Note: the PDK is modified. The flow below ran on ASAP7 with modified .lib files, in which the cells' delays, pin capacitances and power were randomly rescaled. The results are therefore not those of the original ASAP7. The other PDK files (.lef, .gds, wire RC) are unchanged.

--- src/rtl/alu_pkg.sv ---
// Shared opcode values, FSM state type and op classification for the multi-cycle ALU.
package alu_pkg;

    localparam logic [3:0] OP_AND   = 4'd0;
    localparam logic [3:0] OP_OR    = 4'd1;
    localparam logic [3:0] OP_ADD   = 4'd2;
    localparam logic [3:0] OP_XOR   = 4'd3;
    localparam logic [3:0] OP_SLL   = 4'd4;
    localparam logic [3:0] OP_SRL   = 4'd5;
    localparam logic [3:0] OP_SUB   = 4'd6;
    localparam logic [3:0] OP_SLT   = 4'd7;
    localparam logic [3:0] OP_ROTL  = 4'd8;
    localparam logic [3:0] OP_ROTR  = 4'd9;
    localparam logic [3:0] OP_SRA   = 4'd10;
    localparam logic [3:0] OP_SLTU  = 4'd11;
    localparam logic [3:0] OP_NOR   = 4'd12;
    localparam logic [3:0] OP_MULTU = 4'd13;
    localparam logic [3:0] OP_DIVU  = 4'd14;
    localparam logic [3:0] OP_MULT  = 4'd15;

    typedef enum logic [1:0] {
        ST_IDLE,
        ST_ONE,
        ST_ITER,
        ST_DONE
    } state_t;

    function automatic logic is_multicycle(input logic [3:0] op);
        return (op == OP_MULTU) || (op == OP_DIVU) || (op == OP_MULT);
    endfunction

endpackage

--- src/rtl/alu_seq_muldiv.sv ---
// Iterative radix-2 engine: shift-add multiplier and restoring divider on one shared adder.
module alu_seq_muldiv #(
    parameter int WIDTH = 32
) (
    input  logic             Clk,
    input  logic             Reset,
    input  logic             go,
    input  logic             mode,
    input  logic [WIDTH-1:0] a,
    input  logic [WIDTH-1:0] b,
    output logic [WIDTH-1:0] hi,
    output logic [WIDTH-1:0] lo,
    output logic             fin
);

    localparam int CW = $clog2(WIDTH);

    logic [WIDTH-1:0] b_q;
    logic             mode_q;
    logic [CW-1:0]    cnt;
    logic             running;

    logic [WIDTH-1:0] cur_hi, cur_lo, cur_b;
    logic             cur_mode;
    logic [WIDTH:0]   x, y;
    logic             cin;
    logic [WIDTH+1:0] sum;
    logic [WIDTH-1:0] nxt_hi, nxt_lo;

    // The go edge already performs the first step on the raw operands,
    // so the last step lands one edge earlier and the caller can register at fin.
    always_comb begin
        cur_hi   = go ? '0   : hi;
        cur_lo   = go ? a    : lo;
        cur_b    = go ? b    : b_q;
        cur_mode = go ? mode : mode_q;
        if (cur_mode) begin
            x   = {cur_hi, cur_lo[WIDTH-1]};
            y   = ~{1'b0, cur_b};
            cin = 1'b1;
        end else begin
            x   = {1'b0, cur_hi};
            y   = cur_lo[0] ? {1'b0, cur_b} : '0;
            cin = 1'b0;
        end
        sum = {1'b0, x} + {1'b0, y} + {{(WIDTH+1){1'b0}}, cin};
        if (cur_mode) begin
            // carry out of x + ~b + 1 means no borrow: partial remainder >= divisor
            nxt_hi = sum[WIDTH+1] ? sum[WIDTH-1:0] : x[WIDTH-1:0];
            nxt_lo = {cur_lo[WIDTH-2:0], sum[WIDTH+1]};
        end else begin
            {nxt_hi, nxt_lo} = {sum[WIDTH:0], cur_lo[WIDTH-1:1]};
        end
    end

    always_ff @(posedge Clk or posedge Reset) begin
        if (Reset) begin
            hi      <= '0;
            lo      <= '0;
            b_q     <= '0;
            mode_q  <= 1'b0;
            cnt     <= '0;
            running <= 1'b0;
            fin     <= 1'b0;
        end else if (go) begin
            hi      <= nxt_hi;
            lo      <= nxt_lo;
            b_q     <= b;
            mode_q  <= mode;
            cnt     <= CW'(WIDTH - 1);
            running <= 1'b1;
            fin     <= 1'b0;
        end else if (running) begin
            hi  <= nxt_hi;
            lo  <= nxt_lo;
            cnt <= cnt - 1'b1;
            if (cnt == CW'(1)) begin
                running <= 1'b0;
                fin     <= 1'b1;
            end
        end else begin
            fin <= 1'b0;
        end
    end

endmodule

--- src/rtl/alu_multicycle.sv ---
// WIDTH-bit EX-stage ALU: single-cycle logic/shift/compare ops plus iterative mul/div,
// with registered results and a Start/Busy/Done handshake.
module alu_multicycle
    import alu_pkg::*;
#(
    parameter int WIDTH = 32,
    parameter int SHW   = $clog2(WIDTH)
) (
    input  logic             Clk,
    input  logic             Reset,
    input  logic             Start,
    input  logic [3:0]       ALUControl,
    input  logic [WIDTH-1:0] A,
    input  logic [WIDTH-1:0] B,
    output logic             Busy,
    output logic             Done,
    output logic [WIDTH-1:0] ALUResult,
    output logic [WIDTH-1:0] HiResult,
    output logic             Zero
);

    state_t state;
    logic   neg;

    logic [SHW-1:0]     shamt;
    logic [SHW:0]       inv;
    logic [WIDTH-1:0]   one_res;
    logic               accept, multi, go;
    logic [WIDTH-1:0]   a_mag, b_mag;
    logic [WIDTH-1:0]   eng_hi, eng_lo;
    logic               fin;
    logic [2*WIDTH-1:0] prod, prod_fix;

    always_comb begin
        shamt = B[SHW-1:0];
        inv   = (SHW+1)'(WIDTH) - {1'b0, shamt};
        case (ALUControl)
            OP_AND:  one_res = A & B;
            OP_OR:   one_res = A | B;
            OP_ADD:  one_res = A + B;
            OP_XOR:  one_res = A ^ B;
            OP_SLL:  one_res = A << shamt;
            OP_SRL:  one_res = A >> shamt;
            OP_SUB:  one_res = A - B;
            OP_SLT:  one_res = {{(WIDTH-1){1'b0}}, $signed(A) < $signed(B)};
            // shift by inv == WIDTH yields zero, so rotate by 0 returns A
            OP_ROTL: one_res = (A << shamt) | (A >> inv);
            OP_ROTR: one_res = (A >> shamt) | (A << inv);
            OP_SRA:  one_res = $unsigned($signed(A) >>> shamt);
            OP_SLTU: one_res = {{(WIDTH-1){1'b0}}, A < B};
            OP_NOR:  one_res = ~(A | B);
            default: one_res = '0;
        endcase
    end

    always_comb begin
        accept = Start && (state == ST_IDLE || state == ST_DONE);
        multi  = is_multicycle(ALUControl);
        go     = accept && multi;
        a_mag  = (ALUControl == OP_MULT && A[WIDTH-1]) ? -A : A;
        b_mag  = (ALUControl == OP_MULT && B[WIDTH-1]) ? -B : B;
        prod     = {eng_hi, eng_lo};
        prod_fix = neg ? -prod : prod;
    end

    alu_seq_muldiv #(.WIDTH(WIDTH)) u_muldiv (
        .Clk   (Clk),
        .Reset (Reset),
        .go    (go),
        .mode  (ALUControl == OP_DIVU),
        .a     (a_mag),
        .b     (b_mag),
        .hi    (eng_hi),
        .lo    (eng_lo),
        .fin   (fin)
    );

    // Single-cycle ops register their result on the accept edge itself, so
    // ONE never persists as a visible state; they go straight to DONE.
    always_ff @(posedge Clk or posedge Reset) begin
        if (Reset) begin
            state     <= ST_IDLE;
            Busy      <= 1'b0;
            Done      <= 1'b0;
            ALUResult <= '0;
            HiResult  <= '0;
            Zero      <= 1'b1;
            neg       <= 1'b0;
        end else begin
            Done <= 1'b0;
            case (state)
                ST_IDLE, ST_DONE: begin
                    if (accept && multi) begin
                        state <= ST_ITER;
                        Busy  <= 1'b1;
                        neg   <= (ALUControl == OP_MULT) && (A[WIDTH-1] ^ B[WIDTH-1]);
                    end else if (accept) begin
                        state     <= ST_DONE;
                        Done      <= 1'b1;
                        ALUResult <= one_res;
                        HiResult  <= '0;
                        Zero      <= (one_res == '0);
                    end else begin
                        state <= ST_IDLE;
                    end
                end
                ST_ITER: begin
                    if (fin) begin
                        state     <= ST_DONE;
                        Busy      <= 1'b0;
                        Done      <= 1'b1;
                        ALUResult <= prod_fix[WIDTH-1:0];
                        HiResult  <= prod_fix[2*WIDTH-1:WIDTH];
                        Zero      <= (prod_fix[WIDTH-1:0] == '0);
                    end
                end
                default: state <= ST_IDLE;
            endcase
        end
    end

endmodule

--- config.mk ---
export PLATFORM = asap7
export DESIGN_NAME = alu_multicycle
export DESIGN_NICKNAME = d
export VERILOG_FILES = /design/src/rtl/alu_pkg.sv /design/src/rtl/alu_seq_muldiv.sv /design/src/rtl/alu_multicycle.sv
export SDC_FILE = /design/constraint.sdc
export NUM_CORES = 2
export LEC_CHECK = 0
export ABC_CLOCK_PERIOD_IN_PS = 1745
export BUFFER_PORTS_ARGS = -buffer_cell BUFx2_ASAP7_75t_R
export CORE_ASPECT_RATIO = 0.7
export CORE_MARGIN = 1.5
export CORE_UTILIZATION = 55
export CORNER = WC
export CTS_BUF_LIST = BUFx4_ASAP7_75t_R
export DETAILED_ROUTE_END_ITERATION = 6
export PLACE_DENSITY = 0.75
export SLEW_MARGIN = 20
export SYNTH_ARGS = -nofsm -noshare
export SYNTH_HDL_FRONTEND = slang
export SYNTH_SLANG_ARGS = --single-unit
export WC_NLDM_LIB_FILES = /design/modified/asap7sc7p5t_AO_RVT_SS_nldm_211120.lib /design/modified/asap7sc7p5t_INVBUF_RVT_SS_nldm_220122.lib /design/modified/asap7sc7p5t_OA_RVT_SS_nldm_211120.lib /design/modified/asap7sc7p5t_SIMPLE_RVT_SS_nldm_211120.lib /design/modified/asap7sc7p5t_SEQ_RVT_SS_nldm_220123.lib
--- constraint.sdc ---
# times in ps, capacitances in fF
create_clock -name Clk -period 1745 [get_ports Clk]
set_input_delay 87.25 -clock Clk [delete_from_list [all_inputs] [get_ports Clk]]
set_output_delay 87.25 -clock Clk [all_outputs]
set_load 1 [all_outputs]
--- asap7_excerpts/config.mk ---
# Excerpt of asap7/config.mk
# The design's config.mk overrides what is set with ?=.
export DONT_USE_CELLS          = *x1p*_ASAP7* *xp*_ASAP7*
export DONT_USE_CELLS          += SDF* ICG*
export IO_PLACER_H             ?= M4
export IO_PLACER_V             ?= M5
export MIN_ROUTING_LAYER       ?= M2
export MIN_CLK_ROUTING_LAYER   ?= M4
export MAX_ROUTING_LAYER       ?= M7
--- asap7_excerpts/tech.lef ---
# Excerpt of asap7/lef/asap7_tech_1x_201209.lef
LAYER M1
  TYPE ROUTING ;
  DIRECTION VERTICAL ;
  PITCH 0.036 ;
  WIDTH 0.018 ;
END M1
LAYER M2
  TYPE ROUTING ;
  DIRECTION HORIZONTAL ;
  WIDTH 0.018 ;
  PITCH 0.045 0.036 ;
END M2
LAYER M3
  TYPE ROUTING ;
  DIRECTION VERTICAL ;
  PITCH 0.036 ;
  WIDTH 0.018 ;
END M3
LAYER M4
  TYPE ROUTING ;
  DIRECTION HORIZONTAL ;
  PITCH 0.048 ;
  WIDTH 0.024 ;
END M4
LAYER M5
  TYPE ROUTING ;
  DIRECTION VERTICAL ;
  PITCH 0.048 ;
  WIDTH 0.024 ;
END M5
LAYER M6
  TYPE ROUTING ;
  DIRECTION HORIZONTAL ;
  PITCH 0.064 ;
  WIDTH 0.032 ;
END M6
LAYER M7
  TYPE ROUTING ;
  DIRECTION VERTICAL ;
  PITCH 0.064 ;
  WIDTH 0.032 ;
  TYPE ROUTING ;
  DIRECTION VERTICAL ;
END M7
# Excerpt of asap7/lef/asap7sc7p5t_28_R_1x_220121a.lef
SITE asap7sc7p5t
  CLASS CORE ;
  SIZE 0.054 BY 0.270 ;
END asap7sc7p5t
--- asap7_excerpts/setRC.tcl ---
# Excerpt of asap7/setRC.tcl
# Resistance in kohm and capacitance in fF, per um of wire. Final timing uses extracted values instead.
set_layer_rc -layer M2 -resistance 4.62311E-02 -capacitance 1.84542E-01
set_layer_rc -layer M3 -resistance 3.63251E-02 -capacitance 1.53955E-01
set_layer_rc -layer M4 -resistance 2.03083E-02 -capacitance 1.89434E-01
set_layer_rc -layer M5 -resistance 1.93005E-02 -capacitance 1.71593E-01
set_layer_rc -layer M6 -resistance 1.18619E-02 -capacitance 1.76146E-01
set_layer_rc -layer M7 -resistance 1.25311E-02 -capacitance 1.47030E-01
set_wire_rc -signal -resistance 3.23151E-02 -capacitance 1.73323E-01
set_wire_rc -clock -resistance 5.13971E-02 -capacitance 1.44549E-01
--- asap7_excerpts/modified/cells.lib ---
/* Modified .lib (not the original ASAP7 values) */
/* An excerpt, not the whole library; the values are the modified ones that the flow read. It holds,
   for a selection of cell families, the type with the most instances after synthesis. Some cells of
   the worst setup path after layout are included. Delay tables are given for some arcs of that
   path, cut to the rows and columns near its slews and loads. Where several tables fit an arc's
   edges, the slowest sets its delay; tables that set no delay on this path are left out. The other
   tables are samples, cut to their first index points. All files have the units and conditions of
   the first. Everything else is left out. */
/* /design/modified/asap7sc7p5t_AO_RVT_SS_nldm_211120.lib (modified) */
library (asap7sc7p5t_AO_RVT_SS_nldm_211120) {
  delay_model : table_lookup;
  capacitive_load_unit (1,ff);
  leakage_power_unit : "1pW";
  time_unit : "1ps";
  voltage_unit : "1V";
  input_threshold_pct_fall : 50;
  input_threshold_pct_rise : 50;
  nom_voltage : 0.63;
  output_threshold_pct_fall : 50;
  output_threshold_pct_rise : 50;
  slew_lower_threshold_pct_fall : 10;
  slew_lower_threshold_pct_rise : 10;
  slew_upper_threshold_pct_fall : 90;
  slew_upper_threshold_pct_rise : 90;
  lu_table_template (delay_template_7x7_x1) {
    variable_1 : input_net_transition;
    variable_2 : total_output_net_capacitance;
  }
  power_lut_template (power_template_7x7_x1) {
    variable_1 : input_transition_time;
    variable_2 : total_output_net_capacitance;
  }
  cell (AO21x1_ASAP7_75t_R) {
    area : 0.08748;
    leakage_power () {
      value : 1467.92;
    }
    pin (Y) {
      direction : output;
      function : "(A1 * A2) + (B)";
      internal_power () {
        related_pin : "B";
        when : "(!A1 * !A2)";
        rise_power (power_template_7x7_x1) {
          index_1 ("5, 10");
          index_2 ("0.72, 1.44, 2.88");
          values ( \
            "0.0982552, 0.101478, 0.103942", \
            "0.0954091, 0.098757, 0.101453" \
          );
        }
      }
    }
    pin (A1) {
      direction : input;
      capacitance : 0.637987;
      rise_capacitance : 0.637987;
      fall_capacitance : 0.628754;
    }
    pin (A2) {
      direction : input;
      capacitance : 0.655032;
      rise_capacitance : 0.654737;
      fall_capacitance : 0.655032;
    }
    pin (B) {
      direction : input;
      capacitance : 0.656135;
      rise_capacitance : 0.651423;
      fall_capacitance : 0.656135;
    }
  }
  cell (AO32x1_ASAP7_75t_R) {
    area : 0.11664;
    pin (Y) {
      direction : output;
      function : "(A1 * A2 * A3) + (B1 * B2)";
      timing () {
        related_pin : "A1";
        timing_sense : positive_unate;
        timing_type : combinational;
        when : "(A2 * A3 * B1 * !B2)";
        cell_fall (delay_template_7x7_x1) {
          index_1 ("80, 160");
          index_2 ("1.44, 2.88");
          values ( \
            "81.0183, 92.481", \
            "96.694, 108.76" \
          );
        }
      }
    }
    pin (A1) {
      direction : input;
      capacitance : 0.579053;
      rise_capacitance : 0.575491;
      fall_capacitance : 0.579053;
    }
    pin (A2) {
      direction : input;
      capacitance : 0.474739;
      rise_capacitance : 0.474739;
      fall_capacitance : 0.471413;
    }
    pin (A3) {
      direction : input;
      capacitance : 0.534631;
      rise_capacitance : 0.534631;
      fall_capacitance : 0.529894;
    }
    pin (B1) {
      direction : input;
      capacitance : 0.515086;
      rise_capacitance : 0.515086;
      fall_capacitance : 0.514795;
    }
    pin (B2) {
      direction : input;
      capacitance : 0.462637;
      rise_capacitance : 0.462637;
      fall_capacitance : 0.457441;
    }
  }
}
/* /design/modified/asap7sc7p5t_INVBUF_RVT_SS_nldm_220122.lib (modified) */
library (asap7sc7p5t_INVBUF_RVT_SS_nldm_211120) {
  lu_table_template (delay_template_7x7_x1) {
    variable_1 : input_net_transition;
    variable_2 : total_output_net_capacitance;
  }
  cell (BUFx2_ASAP7_75t_R) {
    area : 0.0729;
    leakage_power () {
      value : 2131.07;
    }
    pin (Y) {
      direction : output;
      function : "A";
      timing () {
        related_pin : "A";
        timing_sense : positive_unate;
        timing_type : combinational;
        cell_rise (delay_template_7x7_x1) {
          index_1 ("5, 10, 20");
          index_2 ("1.44, 2.88, 5.76");
          values ( \
            "26.1156, 31.7841, 42.121", \
            "28.1455, 33.8394, 44.0699", \
            "31.9898, 37.6323, 47.9787" \
          );
        }
      }
    }
    pin (A) {
      direction : input;
      capacitance : 0.51663;
      rise_capacitance : 0.51663;
      fall_capacitance : 0.516502;
    }
  }
  cell (INVx1_ASAP7_75t_R) {
    area : 0.04374;
    leakage_power () {
      value : 1195.1;
    }
    pin (Y) {
      direction : output;
      function : "!A";
    }
    pin (A) {
      direction : input;
      capacitance : 0.636643;
      rise_capacitance : 0.636643;
      fall_capacitance : 0.635923;
    }
  }
  cell (INVx3_ASAP7_75t_R) {
    area : 0.0729;
    pin (Y) {
      direction : output;
      function : "!A";
      timing () {
        related_pin : "A";
        timing_sense : negative_unate;
        timing_type : combinational;
        cell_fall (delay_template_7x7_x1) {
          index_1 ("20, 40, 80");
          index_2 ("23.04, 46.08, 92.16");
          values ( \
            "44.3444, 79.2735, 149.235", \
            "51.698, 86.566, 156.152", \
            "66.277, 101.139, 170.846" \
          );
        }
      }
    }
    pin (A) {
      direction : input;
      capacitance : 1.80639;
      rise_capacitance : 1.80639;
      fall_capacitance : 1.80378;
    }
  }
}
/* /design/modified/asap7sc7p5t_OA_RVT_SS_nldm_211120.lib (modified) */
library (asap7sc7p5t_OA_RVT_SS_nldm_211120) {
  lu_table_template (delay_template_7x7_x1) {
    variable_1 : input_net_transition;
    variable_2 : total_output_net_capacitance;
  }
  power_lut_template (power_template_7x7_x1) {
    variable_1 : input_transition_time;
    variable_2 : total_output_net_capacitance;
  }
  cell (OA211x2_ASAP7_75t_R) {
    area : 0.11664;
    leakage_power () {
      value : 4287.42;
    }
    pin (Y) {
      direction : output;
      function : "(A1 * B * C) + (A2 * B * C)";
      timing () {
        related_pin : "A1";
        timing_sense : positive_unate;
        timing_type : combinational;
        cell_fall (delay_template_7x7_x1) {
          index_1 ("20, 40, 80");
          index_2 ("1.44, 2.88, 5.76");
          values ( \
            "65.8049, 73.4879, 85.6316", \
            "71.6765, 79.3655, 91.5909", \
            "83.1169, 90.8798, 103.17" \
          );
        }
      }
      internal_power () {
        related_pin : "C";
        when : "(!A1 * A2 * B)";
        rise_power (power_template_7x7_x1) {
          index_1 ("5, 10");
          index_2 ("1.44, 2.88, 5.76");
          values ( \
            "0.286966, 0.294486, 0.305178", \
            "0.285617, 0.293159, 0.303951" \
          );
        }
      }
    }
    pin (A1) {
      direction : input;
      capacitance : 0.520396;
      rise_capacitance : 0.517562;
      fall_capacitance : 0.520396;
    }
    pin (A2) {
      direction : input;
      capacitance : 0.553613;
      rise_capacitance : 0.553613;
      fall_capacitance : 0.553096;
    }
    pin (B) {
      direction : input;
      capacitance : 0.419683;
      rise_capacitance : 0.419683;
      fall_capacitance : 0.413925;
    }
    pin (C) {
      direction : input;
      capacitance : 0.431429;
      rise_capacitance : 0.431429;
      fall_capacitance : 0.423509;
    }
  }
}
/* /design/modified/asap7sc7p5t_SIMPLE_RVT_SS_nldm_211120.lib (modified) */
library (asap7sc7p5t_SIMPLE_RVT_SS_nldm_211120) {
  lu_table_template (delay_template_7x7_x1) {
    variable_1 : input_net_transition;
    variable_2 : total_output_net_capacitance;
  }
  cell (AND2x2_ASAP7_75t_R) {
    area : 0.08748;
    leakage_power () {
      value : 2506.89;
    }
    pin (Y) {
      direction : output;
      function : "(A * B)";
    }
    pin (A) {
      direction : input;
      capacitance : 0.478821;
      rise_capacitance : 0.478821;
      fall_capacitance : 0.467755;
    }
    pin (B) {
      direction : input;
      capacitance : 0.524715;
      rise_capacitance : 0.52418;
      fall_capacitance : 0.524715;
    }
  }
  cell (AND5x1_ASAP7_75t_R) {
    area : 0.11664;
    pin (Y) {
      direction : output;
      function : "(A * B * C * D * E)";
      timing () {
        related_pin : "D";
        timing_sense : positive_unate;
        timing_type : combinational;
        cell_fall (delay_template_7x7_x1) {
          index_1 ("20, 40, 80");
          index_2 ("5.76, 11.52");
          values ( \
            "89.849, 130.155", \
            "100.361, 140.661", \
            "118.446, 158.783" \
          );
        }
      }
    }
    pin (A) {
      direction : input;
      capacitance : 0.514696;
      rise_capacitance : 0.512826;
      fall_capacitance : 0.514696;
    }
    pin (B) {
      direction : input;
      capacitance : 0.463402;
      rise_capacitance : 0.463402;
      fall_capacitance : 0.453281;
    }
    pin (C) {
      direction : input;
      capacitance : 0.461985;
      rise_capacitance : 0.461985;
      fall_capacitance : 0.450058;
    }
    pin (D) {
      direction : input;
      capacitance : 0.461677;
      rise_capacitance : 0.461677;
      fall_capacitance : 0.450413;
    }
    pin (E) {
      direction : input;
      capacitance : 0.502359;
      rise_capacitance : 0.502359;
      fall_capacitance : 0.48864;
    }
  }
  cell (FAx1_ASAP7_75t_R) {
    area : 0.20412;
    pin (CON) {
      direction : output;
      function : "(!A * !B) + (!A * !CI) + (!B * !CI)";
      timing () {
        related_pin : "CI";
        timing_sense : negative_unate;
        timing_type : combinational;
        when : "(!A * B)";
        cell_rise (delay_template_7x7_x1) {
          index_1 ("20, 40");
          index_2 ("1.44, 2.88, 5.76, 11.52");
          values ( \
            "57.3205, 83.0661, 133.994, 235.358", \
            "65.6059, 91.613, 142.353, 243.729" \
          );
        }
      }
    }
    pin (SN) {
      direction : output;
      function : "(A * B * !CI) + (A * !B * CI) + (!A * B * CI) + (!A * !B * !CI)";
    }
    pin (A) {
      direction : input;
      capacitance : 2.33717;
      rise_capacitance : 2.33717;
      fall_capacitance : 2.33259;
    }
    pin (B) {
      direction : input;
      capacitance : 2.55728;
      rise_capacitance : 2.55586;
      fall_capacitance : 2.55728;
    }
    pin (CI) {
      direction : input;
      capacitance : 1.94058;
      rise_capacitance : 1.93418;
      fall_capacitance : 1.94058;
    }
  }
  cell (MAJx2_ASAP7_75t_R) {
    area : 0.13122;
    leakage_power () {
      value : 2771.37;
    }
    pin (Y) {
      direction : output;
      function : "(A * B) + (A * C) + (B * C)";
    }
    pin (A) {
      direction : input;
      capacitance : 0.772673;
      rise_capacitance : 0.772276;
      fall_capacitance : 0.772673;
    }
    pin (B) {
      direction : input;
      capacitance : 1.45426;
      rise_capacitance : 1.44258;
      fall_capacitance : 1.45426;
    }
    pin (C) {
      direction : input;
      capacitance : 1.22684;
      rise_capacitance : 1.22684;
      fall_capacitance : 1.22447;
    }
  }
  cell (NAND2x1_ASAP7_75t_R) {
    area : 0.08748;
    leakage_power () {
      value : 968.905;
    }
    pin (Y) {
      direction : output;
      function : "(!A) + (!B)";
      timing () {
        related_pin : "A";
        timing_sense : negative_unate;
        timing_type : combinational;
        cell_rise (delay_template_7x7_x1) {
          index_1 ("5, 10");
          index_2 ("0.72, 1.44, 2.88");
          values ( \
            "23.3991, 30.8186, 45.3451", \
            "25.9693, 33.4526, 48.0393" \
          );
        }
      }
    }
    pin (A) {
      direction : input;
      capacitance : 0.91565;
      rise_capacitance : 0.91565;
      fall_capacitance : 0.883496;
    }
    pin (B) {
      direction : input;
      capacitance : 0.9152;
      rise_capacitance : 0.915108;
      fall_capacitance : 0.9152;
    }
  }
  cell (NOR2x1_ASAP7_75t_R) {
    area : 0.08748;
    leakage_power () {
      value : 2109.95;
    }
    pin (Y) {
      direction : output;
      function : "(!A * !B)";
      timing () {
        related_pin : "A";
        timing_sense : negative_unate;
        timing_type : combinational;
        cell_rise (delay_template_7x7_x1) {
          index_1 ("5, 10");
          index_2 ("0.72, 1.44, 2.88");
          values ( \
            "18.8253, 25.103, 37.5212", \
            "21.0287, 27.3529, 39.8222" \
          );
        }
      }
    }
    pin (A) {
      direction : input;
      capacitance : 0.968411;
      rise_capacitance : 0.940485;
      fall_capacitance : 0.968411;
    }
    pin (B) {
      direction : input;
      capacitance : 0.984324;
      rise_capacitance : 0.984324;
      fall_capacitance : 0.982549;
    }
  }
  cell (OR3x1_ASAP7_75t_R) {
    area : 0.08748;
    leakage_power () {
      value : 1285.86;
    }
    pin (Y) {
      direction : output;
      function : "(A) + (B) + (C)";
    }
    pin (A) {
      direction : input;
      capacitance : 0.702949;
      rise_capacitance : 0.702949;
      fall_capacitance : 0.702002;
    }
    pin (B) {
      direction : input;
      capacitance : 0.653956;
      rise_capacitance : 0.645516;
      fall_capacitance : 0.653956;
    }
    pin (C) {
      direction : input;
      capacitance : 0.654623;
      rise_capacitance : 0.643187;
      fall_capacitance : 0.654623;
    }
  }
  cell (OR4x1_ASAP7_75t_R) {
    area : 0.10206;
    pin (Y) {
      direction : output;
      function : "(A) + (B) + (C) + (D)";
      timing () {
        related_pin : "A";
        timing_sense : positive_unate;
        timing_type : combinational;
        cell_fall (delay_template_7x7_x1) {
          index_1 ("20, 40");
          index_2 ("1.44, 2.88, 5.76");
          values ( \
            "51.0461, 59.8386, 74.4097", \
            "55.2736, 64.0488, 78.5975" \
          );
        }
      }
    }
    pin (A) {
      direction : input;
      capacitance : 0.709105;
      rise_capacitance : 0.709105;
      fall_capacitance : 0.705498;
    }
    pin (B) {
      direction : input;
      capacitance : 0.652646;
      rise_capacitance : 0.644456;
      fall_capacitance : 0.652646;
    }
    pin (C) {
      direction : input;
      capacitance : 0.647492;
      rise_capacitance : 0.637372;
      fall_capacitance : 0.647492;
    }
    pin (D) {
      direction : input;
      capacitance : 0.671931;
      rise_capacitance : 0.659572;
      fall_capacitance : 0.671931;
    }
  }
  cell (TIEHIx1_ASAP7_75t_R) {
    area : 0.04374;
    leakage_power () {
      value : 1.11723;
    }
    pin (H) {
      direction : output;
      function : "1";
    }
  }
  cell (XNOR2x2_ASAP7_75t_R) {
    area : 0.16038;
    leakage_power () {
      value : 3279.96;
    }
    pin (Y) {
      direction : output;
      function : "(A * B) + (!A * !B)";
    }
    pin (A) {
      direction : input;
      capacitance : 0.866103;
      rise_capacitance : 0.865322;
      fall_capacitance : 0.866103;
    }
    pin (B) {
      direction : input;
      capacitance : 0.824439;
      rise_capacitance : 0.824439;
      fall_capacitance : 0.742702;
    }
  }
  cell (XOR2x2_ASAP7_75t_R) {
    area : 0.16038;
    pin (Y) {
      direction : output;
      function : "(A * !B) + (!A * B)";
      timing () {
        related_pin : "B";
        timing_sense : negative_unate;
        timing_type : combinational;
        when : "A";
        cell_rise (delay_template_7x7_x1) {
          index_1 ("20, 40, 80, 160");
          index_2 ("1.44, 2.88, 5.76");
          values ( \
            "77.273, 85.9485, 100.883", \
            "86.9033, 95.5549, 110.514", \
            "101.265, 109.895, 124.88", \
            "121.577, 130.305, 145.264" \
          );
        }
      }
    }
    pin (A) {
      direction : input;
      capacitance : 0.813365;
      rise_capacitance : 0.752167;
      fall_capacitance : 0.813365;
    }
    pin (B) {
      direction : input;
      capacitance : 0.86511;
      rise_capacitance : 0.86511;
      fall_capacitance : 0.857426;
    }
  }
}
/* /design/modified/asap7sc7p5t_SEQ_RVT_SS_nldm_220123.lib (modified) */
library (asap7sc7p5t_SEQ_RVT_SS_nldm_220123) {
  lu_table_template (delay_template_7x7) {
    variable_1 : input_net_transition;
    variable_2 : total_output_net_capacitance;
  }
  power_lut_template (passive_power_template_7x1) {
    variable_1 : input_transition_time;
  }
  cell (DFFASRHQNx1_ASAP7_75t_R) {
    area : 0.37908;
    leakage_power () {
      value : 4284.7;
    }
    pin (QN) {
      direction : output;
      function : "IQN";
      timing () {
        related_pin : "CLK";
        timing_sense : non_unate;
        timing_type : rising_edge;
        cell_fall (delay_template_7x7) {
          index_1 ("40, 80");
          index_2 ("2.88, 5.76");
          values ( \
            "162.886, 191.629", \
            "178.36, 207.133" \
          );
        }
      }
    }
    pin (CLK) {
      direction : input;
      capacitance : 0.468701;
      rise_capacitance : 0.468701;
      fall_capacitance : 0.468068;
      internal_power () {
        when : "(!D * !RESETN * !SETN * !QN)";
        rise_power (passive_power_template_7x1) {
          index_1 ("5, 10, 20");
          values ( \
            "0.295053, 0.292867, 0.289406" \
          );
        }
      }
    }
    pin (D) {
      direction : input;
      capacitance : 0.570036;
      rise_capacitance : 0.570036;
      fall_capacitance : 0.563428;
    }
    pin (RESETN) {
      direction : input;
      capacitance : 0.760347;
      rise_capacitance : 0.760347;
      fall_capacitance : 0.757151;
    }
    pin (SETN) {
      direction : input;
      capacitance : 1.10852;
      rise_capacitance : 1.10852;
      fall_capacitance : 1.10797;
    }
    ff (IQN,IQNN) {
      clear : "!SETN";
      clocked_on : "CLK";
      next_state : "!D";
      preset : "!RESETN";
    }
  }
}
# results with the modified .lib
Yosys cells after proc, flatten, opt, wreduce, memory -nomap -nowiden
Cells that the tools add are included.
{"block": "totals", "regBits": 174, "inputBits": 71, "output_inout_bits": 67, "elab_cells": 129}
{"block": "classes", "addsub": 9, "n_lt_le_gt_ge": 2, "n_eq_ne": 23, "n_shift": 5, "mux": 50, "bitwise": 8, "n_reduce_logical": 18}
{"cell": "$mux 32", "n": 19}
{"cell": "$pmux 32 s13", "n": 1}
{"cell": "$pmux 32 s2", "n": 2}
{"cell": "$or 32x32->32", "n": 3}
{"cell": "$mux 33", "n": 2}
{"cell": "$logic_not 32->1", "n": 2}
{"cell": "$lt 32x32->1", "n": 2}
{"cell": "$mux 64", "n": 1}
{"cell": "$neg 32->32", "n": 2}
{"cell": "$neg 64->64", "n": 1}
{"cell": "$add 33x33->34", "n": 1}
{"cell": "$add 34x1->34", "n": 1}
{"cell": "$not 32->33", "n": 1}
{"cell": "$add 32x32->32", "n": 1}
{"cell": "$and 32x32->32", "n": 1}
{"cell": "$eq 4x4->1 const B", "n": 8}
{"cell": "$not 32->32", "n": 1}
{"cell": "$shl 32x5->32", "n": 1}
{"cell": "$shl 32x6->32", "n": 1}
{"cell": "$shr 32x5->32", "n": 1}
{"cell": "$shr 32x6->32", "n": 1}
{"cell": "$sshr 32x5->32", "n": 1}
{"cell": "$sub 32x32->32", "n": 1}
{"cell": "$xor 32x32->32", "n": 1}
{"cell": "other kinds (25)", "n": 59}

Depth between registers and ports, before layout
{"block": "depth", "ltp_word": 13, "mapped_depth": 27, "depth_no_buf": 20}

By module
A second synthesis with hierarchy kept.
{"block": "unflattened", "cells_unflattened": 4380, "hier_area_um2": 505.795}
{"module": "alu_multicycle", "n_inst": 1, "cells_per_inst": 2867, "area_per_inst_um2": 317.100, "seq_area_each_um2": 26.536}
{"module": "alu_seq_muldiv", "n_inst": 1, "cells_per_inst": 1513, "area_per_inst_um2": 188.694, "seq_area_each_um2": 39.424}

Worst setup path after synthesis
Ideal clock, no wire load.
{"block": "synth_timing", "path_kind": "reg2reg", "from": "reg state[1]", "to": "reg u_muldiv.hi[26]", "setup_ps": 57.7, "arrival_time_ps": 1554.2, "required_time_ps": 1687.3, "setup_slack_ps": 133.2, "stages_incl_launch_ff": 25, "n_path_buf": 6, "synth_period_minus_slack_ps": 1611.8, "cell_sequence": "DFFASRHQNx1 XOR2x2 OR5x1 AND2x4 INVx1 BUFx3 BUFx3 BUFx2 BUFx2 BUFx2 BUFx2 MAJx2 FAx1 AOI21x1 AND4x1 OR3x1 AO31x2 AND5x1 OA211x2 OR4x1 AO21x1 XNOR2x2 OA22x2 OA211x2 AOI21x1"}
{"block": "synth_via", "elab_cells_between_ends": 21, "classes_between": "add/sub: 2; eq/ne: 1; mux: 12; bitwise: 1; reduce/logical: 5"}
{"item": "from (decl)", "line_no": "alu_multicycle.sv:22", "text": "state_t state;"}
{"item": "from (signal assigned)", "line_no": "alu_multicycle.sv:82", "text": "state <= ST_IDLE;"}
{"item": "from (signal assigned)", "line_no": "alu_multicycle.sv:94", "text": "state <= ST_ITER;"}
{"item": "from (signal assigned)", "line_no": "alu_multicycle.sv:98", "text": "state <= ST_DONE;"}
{"item": "$eq 2x2->1 or $logic_not 2->1 (tied branches)", "line_no": "alu_multicycle.sv:57", "text": "accept = Start && (state == ST_IDLE || state == ST_DONE);"}
{"item": "$logic_or 1x1->1 (*)", "line_no": "alu_multicycle.sv:57"}
{"item": "$logic_and 1x1->1 (*)", "line_no": "alu_multicycle.sv:57"}
{"item": "$logic_and 1x1->1 (*)", "line_no": "alu_multicycle.sv:59", "text": "go = accept && multi;"}
{"item": "$mux 1 (*)", "line_no": "alu_seq_muldiv.sv:36", "text": "cur_mode = go ? mode : mode_q;"}
{"item": "$mux 1 (*)", "line_no": "alu_seq_muldiv.sv:37", "text": "if (cur_mode) begin"}
{"item": "net u_muldiv.cin", "line_no": "alu_seq_muldiv.sv:26", "text": "logic cin;"}
{"item": "$add 34x1->34 (*)", "line_no": "alu_seq_muldiv.sv:46", "text": "sum = {1'b0, x} + {1'b0, y} + {{(WIDTH+1){1'b0}}, cin};"}
{"item": "$mux 32", "line_no": "alu_seq_muldiv.sv:49", "text": "nxt_hi = sum[WIDTH+1] ? sum[WIDTH-1:0] : x[WIDTH-1:0];"}
{"item": "$mux 32 (*)", "line_no": "alu_seq_muldiv.sv:47", "text": "if (cur_mode) begin"}
{"item": "$mux 32", "line_no": "alu_seq_muldiv.sv:73", "text": "end else if (running) begin"}
{"item": "$mux 32 (*)", "line_no": "alu_seq_muldiv.sv:65", "text": "end else if (go) begin"}
{"item": "to (signal assigned)", "line_no": "alu_seq_muldiv.sv:66", "text": "hi <= nxt_hi;"}
{"item": "to (signal assigned)", "line_no": "alu_seq_muldiv.sv:74", "text": "hi <= nxt_hi;"}
{"item": "to (decl)", "line_no": "alu_seq_muldiv.sv:11", "text": "output logic [WIDTH-1:0] hi,"}
Mark *: on every way through the listed nets, which the timed path passes. The rest lies on a longest branch. The select of a mux whose other input is x is not followed.
A chain may end at the register's enable or synchronous reset.

Worst setup path in the final report
{"block": "layout_timing", "from": "reg state[0]", "to": "reg u_muldiv.hi[30]"}
{"block": "layout_via", "elab_chain_len": 13, "elab_cells_between_ends": 21, "classes_between": "add/sub: 2; eq/ne: 1; mux: 12; bitwise: 1; reduce/logical: 5"}
{"item": "$eq 2x2->1 or $logic_not 2->1 (tied branches)", "line_no": "alu_multicycle.sv:57"}
{"item": "$logic_or 1x1->1 (*)", "line_no": "alu_multicycle.sv:57"}
{"item": "$logic_and 1x1->1 (*)", "line_no": "alu_multicycle.sv:57"}
{"item": "$logic_and 1x1->1 (*)", "line_no": "alu_multicycle.sv:59"}
{"item": "$mux 32, on equally long branches", "line_no": "alu_seq_muldiv.sv:35, alu_seq_muldiv.sv:34"}
{"item": "$mux 32 or $not 32->33 (tied branches)", "line_no": "alu_seq_muldiv.sv:43, alu_seq_muldiv.sv:39"}
{"item": "$mux 33", "line_no": "alu_seq_muldiv.sv:37"}
{"item": "$add 33x33->34", "line_no": "alu_seq_muldiv.sv:46"}
{"item": "$add 34x1->34", "line_no": "alu_seq_muldiv.sv:46"}
{"item": "$mux 32", "line_no": "alu_seq_muldiv.sv:49"}
{"item": "$mux 32", "line_no": "alu_seq_muldiv.sv:47"}
{"item": "$mux 32", "line_no": "alu_seq_muldiv.sv:73"}
{"item": "$mux 32", "line_no": "alu_seq_muldiv.sv:65"}
Mark *: on every way between the ends. The rest lies on a longest branch, timed or not. The select of a mux whose other input is x is not followed.

Cells and area after synthesis, for the excerpt's cell types
{"lib_cell": "AO21x1", "n": 380, "area_um2": 33.242}
{"lib_cell": "BUFx2", "n": 308, "area_um2": 22.453}
{"lib_cell": "OA211x2", "n": 302, "area_um2": 35.225}
{"lib_cell": "INVx1", "n": 270, "area_um2": 11.810}
{"lib_cell": "NAND2x1", "n": 255, "area_um2": 22.307}
{"lib_cell": "AND2x2", "n": 242, "area_um2": 21.170}
{"lib_cell": "DFFASRHQNx1", "n": 174, "area_um2": 65.960}
{"lib_cell": "OR3x1", "n": 147, "area_um2": 12.860}
{"lib_cell": "XNOR2x2", "n": 146, "area_um2": 23.415}
{"lib_cell": "NOR2x1", "n": 116, "area_um2": 10.148}
{"lib_cell": "AO32x1", "n": 88, "area_um2": 10.264}
{"lib_cell": "XOR2x2", "n": 85, "area_um2": 13.632}
{"lib_cell": "MAJx2", "n": 78, "area_um2": 10.235}
{"lib_cell": "OR4x1", "n": 62, "area_um2": 6.328}
{"lib_cell": "AND5x1", "n": 27, "area_um2": 3.149}
{"lib_cell": "FAx1", "n": 4, "area_um2": 0.816}
{"lib_cell": "TIEHIx1", "n": 1, "area_um2": 0.044}
{"lib_cell": "other types (41)", "n": 1190, "area_um2": 143.088}
{"lib_cell": "all cells", "n": 3875, "area_um2": 446.148}

Cell delays on the worst setup path of the routed design
Extracted parasitics: loads include the wires, and delays are computed at the effective capacitance, not at the whole load.
{"block": "layout_path_start", "path_kind": "reg2reg", "launch_clock_arrival_ps": 136.0}
{"lib_cell": "DFFASRHQNx1", "arc": "CLK->QN", "edge_in_out": "rise->fall", "wire_delay_in_ps": 0.0, "input_slew_ps": 59.0, "load_fF": 5.60, "cell_delay_ps": 197.2, "t_out_ps": 333.2}
{"lib_cell": "XOR2x2", "arc": "B->Y", "edge_in_out": "fall->rise", "wire_delay_in_ps": 0.4, "input_slew_ps": 122.3, "load_fF": 4.87, "cell_delay_ps": 130.8, "t_out_ps": 464.4}
{"lib_cell": "OR5x1", "arc": "D->Y", "edge_in_out": "rise->rise", "wire_delay_in_ps": 0.4, "input_slew_ps": 67.7, "load_fF": 8.22, "cell_delay_ps": 83.7, "t_out_ps": 548.5}
{"lib_cell": "AND2x4", "arc": "B->Y", "edge_in_out": "rise->rise", "wire_delay_in_ps": 1.0, "input_slew_ps": 112.7, "load_fF": 11.83, "cell_delay_ps": 95.7, "t_out_ps": 645.3}
{"lib_cell": "INVx3", "arc": "A->Y", "edge_in_out": "rise->fall", "wire_delay_in_ps": 3.9, "input_slew_ps": 77.2, "load_fF": 28.84, "cell_delay_ps": 66.4, "t_out_ps": 715.6}
{"lib_cell": "AO32x1", "arc": "A1->Y", "edge_in_out": "fall->fall", "wire_delay_in_ps": 19.8, "input_slew_ps": 125.0, "load_fF": 2.62, "cell_delay_ps": 99.4, "t_out_ps": 834.9}
{"lib_cell": "MAJx2", "arc": "B->Y", "edge_in_out": "fall->fall", "wire_delay_in_ps": 0.3, "input_slew_ps": 51.2, "load_fF": 2.08, "cell_delay_ps": 81.4, "t_out_ps": 916.5}
{"lib_cell": "FAx1", "arc": "CI->CON", "edge_in_out": "fall->rise", "wire_delay_in_ps": 0.1, "input_slew_ps": 35.7, "load_fF": 2.98, "cell_delay_ps": 91.4, "t_out_ps": 1008.1}
{"lib_cell": "AOI21x1", "arc": "B->Y", "edge_in_out": "rise->fall", "wire_delay_in_ps": 0.1, "input_slew_ps": 162.0, "load_fF": 0.68, "cell_delay_ps": 45.7, "t_out_ps": 1053.9}
{"lib_cell": "AND4x1", "arc": "D->Y", "edge_in_out": "fall->fall", "wire_delay_in_ps": 0.1, "input_slew_ps": 58.6, "load_fF": 0.73, "cell_delay_ps": 57.3, "t_out_ps": 1111.3}
{"lib_cell": "OR3x1", "arc": "C->Y", "edge_in_out": "fall->fall", "wire_delay_in_ps": 0.1, "input_slew_ps": 20.0, "load_fF": 1.98, "cell_delay_ps": 47.9, "t_out_ps": 1159.2}
{"lib_cell": "AO31x2", "arc": "A3->Y", "edge_in_out": "fall->fall", "wire_delay_in_ps": 0.3, "input_slew_ps": 27.9, "load_fF": 1.38, "cell_delay_ps": 46.2, "t_out_ps": 1205.7}
{"lib_cell": "AND5x1", "arc": "D->Y", "edge_in_out": "fall->fall", "wire_delay_in_ps": 0.1, "input_slew_ps": 21.3, "load_fF": 2.21, "cell_delay_ps": 65.5, "t_out_ps": 1271.3}
{"lib_cell": "OA211x2", "arc": "A1->Y", "edge_in_out": "fall->fall", "wire_delay_in_ps": 0.5, "input_slew_ps": 42.0, "load_fF": 1.93, "cell_delay_ps": 74.8, "t_out_ps": 1346.6}
{"lib_cell": "OR4x1", "arc": "A->Y", "edge_in_out": "fall->fall", "wire_delay_in_ps": 0.3, "input_slew_ps": 33.9, "load_fF": 1.55, "cell_delay_ps": 54.6, "t_out_ps": 1401.4}
{"lib_cell": "AO21x1", "arc": "A1->Y", "edge_in_out": "fall->fall", "wire_delay_in_ps": 0.2, "input_slew_ps": 27.9, "load_fF": 2.49, "cell_delay_ps": 60.6, "t_out_ps": 1462.2}
{"lib_cell": "AO221x1", "arc": "B2->Y", "edge_in_out": "fall->fall", "wire_delay_in_ps": 0.3, "input_slew_ps": 43.1, "load_fF": 2.06, "cell_delay_ps": 79.6, "t_out_ps": 1542.1}
{"lib_cell": "XOR2x2", "arc": "B->Y", "edge_in_out": "fall->rise", "wire_delay_in_ps": 0.3, "input_slew_ps": 43.3, "load_fF": 1.63, "cell_delay_ps": 89.1, "t_out_ps": 1631.6}
{"lib_cell": "AO221x1", "arc": "A2->Y", "edge_in_out": "rise->rise", "wire_delay_in_ps": 0.2, "input_slew_ps": 31.4, "load_fF": 0.72, "cell_delay_ps": 57.5, "t_out_ps": 1689.3}
{"lib_cell": "OA21x2", "arc": "A2->Y", "edge_in_out": "rise->rise", "wire_delay_in_ps": 0.1, "input_slew_ps": 33.0, "load_fF": 0.63, "cell_delay_ps": 44.5, "t_out_ps": 1733.9}
{"block": "layout_capture", "arrival_time_ps": 1733.9, "required_time_ps": 1847.8, "setup_slack_ps": 113.9}

# results with the modified .lib
==> summary.md <==
| Metric | Value |
|---|---|
| Status | `finished clean` |
| Synth top area cells | `DFFASRHQNx1 15%, OA211x2 7.9%, AO21x1 7.5%, XNOR2x2 5.2%, OA21x2 5.2%` |
| Yosys cell types | `between 50 and 60` |
| Critical path endpoint | `u_muldiv.hi[30]$_DFFE_PP0P_` |
| Clock Latency Late Sink | `~140 ps` |
| M3 GRT Util | `approximately 27%` |
| Commonest cells after routing, fill and taps aside | `380 x AO21x1, 302 x OA211x2, 261 x INVx1` |
| Layout net count | `~4,000` |
| Busiest grt layer | `M2` |
| M4 GRT Util | `about 15%` |
| Slew Limit Headroom | `approximately a fifth` |
| Clk pin slew, worst setup/hold paths | `a little under 60 ps` |
| # IOs | `~140` |
| Sequential element share of the synthesized area | `between 10 and 15%` |
| Crit end category | `register` |
| Worst stage delay on the critical path | `between 150 and 200 ps` |
| PortBufs | `between 100 and 150` |
| Critical path, cell by cell | `XOR2x2 > OR5x1 > AND2x4 > INVx3 > AO32x1 > MAJx2 > FAx1 > AOI21x1 > AND4x1 > OR3x1 > AO31x2 > AND5x1 > OA211x2 > OR4x1 > AO21x1 > AO221x1 > XOR2x2 > AO221x1 > OA21x2` |
| Setup TNS | `0 ps` |
| Post-CTS resize count | `0` |
| R2r setup slk | `between 100 and 150 ps` |
| Worst VDD drop | `2.95 mV` |
| Post-synthesis xor/xnor area fraction | `~8.6%` |
| YS warnings | `1` |
| Core area | `799 um^2` |
| Clock Sinks | `between 150 and 200` |
| CTS Buf Count | `17` |
| Largest family of logic cells by synthesized area | `compound AO/OA/AOI/OAI gates` |
| Slew @ Worst Pin | `around 250 ps` |
| Worst reg-to-reg path cell count | `19` |
| Int Power | `1.05 mW` |
| Synth top area share | `14.8%` |
| CP Depth | `19` |
| Area Growth Syn to Fin | `2.24%` |
| Leakage dissipation | `between 5000 and 6000 nW` |
| Req. time, crit path | `around 1800 ps` |
| Vias/cell | `10.3` |
| Average size of a mapped cell | `around 0.12 um^2` |
| Gr usage total | `between 15 and 20%` |
| Drt drc | `0` |
| Worst R2R Start | `state[0]$_DFFE_PP0P_` |
| Hold Buf Count CTS | `2` |
| Synthesized netlist cell count | `about 3,900` |
| Worst path slowest cell | `DFFASRHQNx1` |
| M2 GRT Util | `around 44%` |
| # diodes | `0` |
| WP data arrival | `~1700 ps` |
| Placed inst area | `between 400 and 500 um^2` |
| Hold crit path type | `primary input to asynchronous set/reset pin` |
| Crit share post-route | `between 90 and 100%` |
| Starting Density | `roughly 56%` |
| First-pass GRT wire length | `between 20,000 and 25,000 um` |
| Critical path startpoint | `state[0]$_DFFE_PP0P_` |
| Clock power frac | `3.9%` |
| Startpoint types | `register` |
| Sw Share | `between 30 and 40%` |
| Num rows | `87` |
| Hold slack | `roughly 33 ps` |
| Pre-CTS setup slack | `162 ps` |
| Flop and latch count out of synthesis | `between 150 and 200` |
| RePlAce Congestion | `between 0.7 and 0.8` |
| CP Buf/Inv Count | `1` |
| H-tree levels | `4` |
| CTS tree | `built` |
| Clk_skew | `14.0 ps` |
| Final min period | `roughly 1600 ps` |
| Pwr/cell area | `between 3000 and 4000 nW/um^2` |
| Final WS setup | `about 110 ps` |
| Critical Setup Path Class | `register to register` |
| Clk buf depth | `2` |
| CP delay by family, top | `compound AO/OA/AOI/OAI gates` |
| Final Hold Fails | `0` |
| Die Ht | `26.8 um` |
| Final instance area | `between 400 and 500 um^2` |
| Simple-gate portion of the synthesized area | `between 20% and 30%` |
| Final antenna-violating net count | `0` |
| Final wirelength | `approximately 16,000 um` |
| Gr ovfl total | `0` |
| Wire per inst | `approximately 3.8 um` |
| Post-CTS Setup Bufs | `0` |
| Max Cap Violations | `0` |
| Tot Pwr | `~1.8 mW` |
| Fraction of layout cells with a size suffix above 1 | `about two fifths` |
| RSZ-0062 raised after global routing | `false` |
| Setup violators final | `0` |
| DP Wirelength | `about 12,000 um` |
| Clk Tree Root Cell | `BUFx4` |
| Total number of vias | `around 43,000` |
| Die footprint | `around 990 um^2` |
| Synth area leader | `DFFASRHQNx1` |
| Iteration-0 DRC Markers | `about 1,700` |
| NetSw | `702 uW` |
| Synth Cell Area | `~450 um^2` |
| R2R Path End | `u_muldiv.hi[30]$_DFFE_PP0P_` |
| Part of the power in registers | `16.3%` |
| CP Max Fanout | `32` |
| Slew Limit Fails | `0` |
| Largest net degree at the start of global routing | `80` |
| DR pass1 iterations | `6` |
| FMAX | `around 610 MHz` |
| Most common cell after layout, fill and taps aside | `AO21x1` |
| Post-synthesis compound-gate area fraction | `between 30% and 40%` |
| Area share of fa/ha/maj cells after synthesis | `under 10%` |
| Power share of the combinational group | `between 70 and 80%` |
| Die width | `37.0 um` |
| Number of global-route vias before repair | `about 33,000` |
through the flow:
stage / instances / utilization [%]
after floorplan: 4048 / -
after global placement: 4120 / 56.2
after detailed placement: 4120 / 56.2
after CTS: 4154 / 56.8
after global routing: 4161 / 57.1
final: 4161 / 57.1
cell families (layout without fill, tap and decap cells):
group                    Yosys count  in the layout
AO/OA/AOI/OAI                   1481           1481
XOR/XNOR                         239            239
adder cells (fa/ha/maj)           82             82
buffers and inverters            637            532
flip-flops                       174            174
other                              1            174
AND/OR/NAND/NOR                 1261           1261
synthesized netlist by cell type (all sizes together):
cell / n
AOI22: 19
AO31: 28
OA211: 302
AND4: 71
NAND3: 16
OR2: 135
AOI211: 28
OR3: 147
OA21: 229
OA221: 4
OR5: 22
AND5: 35
OA222: 6
AO32: 88
AO221: 59
OA22: 23
TIEHI: 1
OAI21: 100
AND3: 135
AO21: 384
OAI22: 11
XNOR2: 150
XOR2: 89
OA33: 11
AND2: 245
OR4: 63
BUF: 365
AOI21: 132
NAND2: 262
NOR3: 12
AO33: 1
AOI221: 12
MAJ: 78
OA31: 14
AO211: 9
AO22: 16
DFFASRHQN: 174
FA: 4
INV: 272
AO222: 5
NOR2: 118
state kept, by name, indices dropped and copies added (netlist names):
register / cells
u_muldiv.running: 1
state: 2
u_muldiv.hi: 32
Zero: 1
u_muldiv.fin: 1
u_muldiv.b_q: 32
ALUResult: 32
u_muldiv.cnt: 5
u_muldiv.mode_q: 1
Done: 1
Busy: 1
HiResult: 32
neg: 1
u_muldiv.lo: 32
worst min path at each step:
stage / depth (start not counted) / endpoint / slack, ps
floorplan: 1 / HiResult[14]$_DFFE_PP0P_ / 117
global placement: 2 / HiResult[28]$_DFFE_PP0P_ / 117
detailed placement: 2 / HiResult[29]$_DFFE_PP0P_ / 117
CTS: 4 / HiResult[18]$_DFFE_PP0P_ / 0.7
global route: 2 / state[1]$_DFFE_PP0P_ / 18
finish: 5 / HiResult[18]$_DFFE_PP0P_ / 33
metal layers:
metal / up-vias / part of all wire (%) / routed length (um)
M1: 14100 / - / -
M6: 6 / 1.5 / 235
M4: 634 / 28 / 4310
M7: - / 0.038 / 6
M5: 179 / 2.0 / 307
M3: 5700 / 37 / 5840
M2: 22100 / 31 / 4910
area by class of cell:
| cell class | count | area, um^2 |
|---|---|---|
| inverters | 272 | 12.1 |
| tie cells | 174 | 7.61 |
| fillers | 4456 | 343 |
| flip-flops and latches | 174 | 66.0 |
| repair buffers | 228 | 19.3 |
| multi-input cells | 3063 | 340 |
| clock inverters | 15 | 3.38 |
| clock buffers | 17 | 1.74 |
| well taps | 218 | 6.36 |
worst min-delay path, stage by stage:
cell	delay, ps
BUFx2	24
BUFx2	28
BUFx2	28
BUFx2	33
INVx4	46
power by group through the flow:
stage / sequential (mW) / combinational [mW] / clock, mW
after floorplan: 0.269 / 1.24 / 0
after global placement: 0.287 / 1.36 / 0
after detailed placement: 0.288 / 1.37 / 0
after CTS: 0.284 / 1.37 / 0.0685
after global routing: 0.288 / 1.43 / 0.0716
final: 0.286 / 1.40 / 0.0690
(Power assumes the default switching activity.)
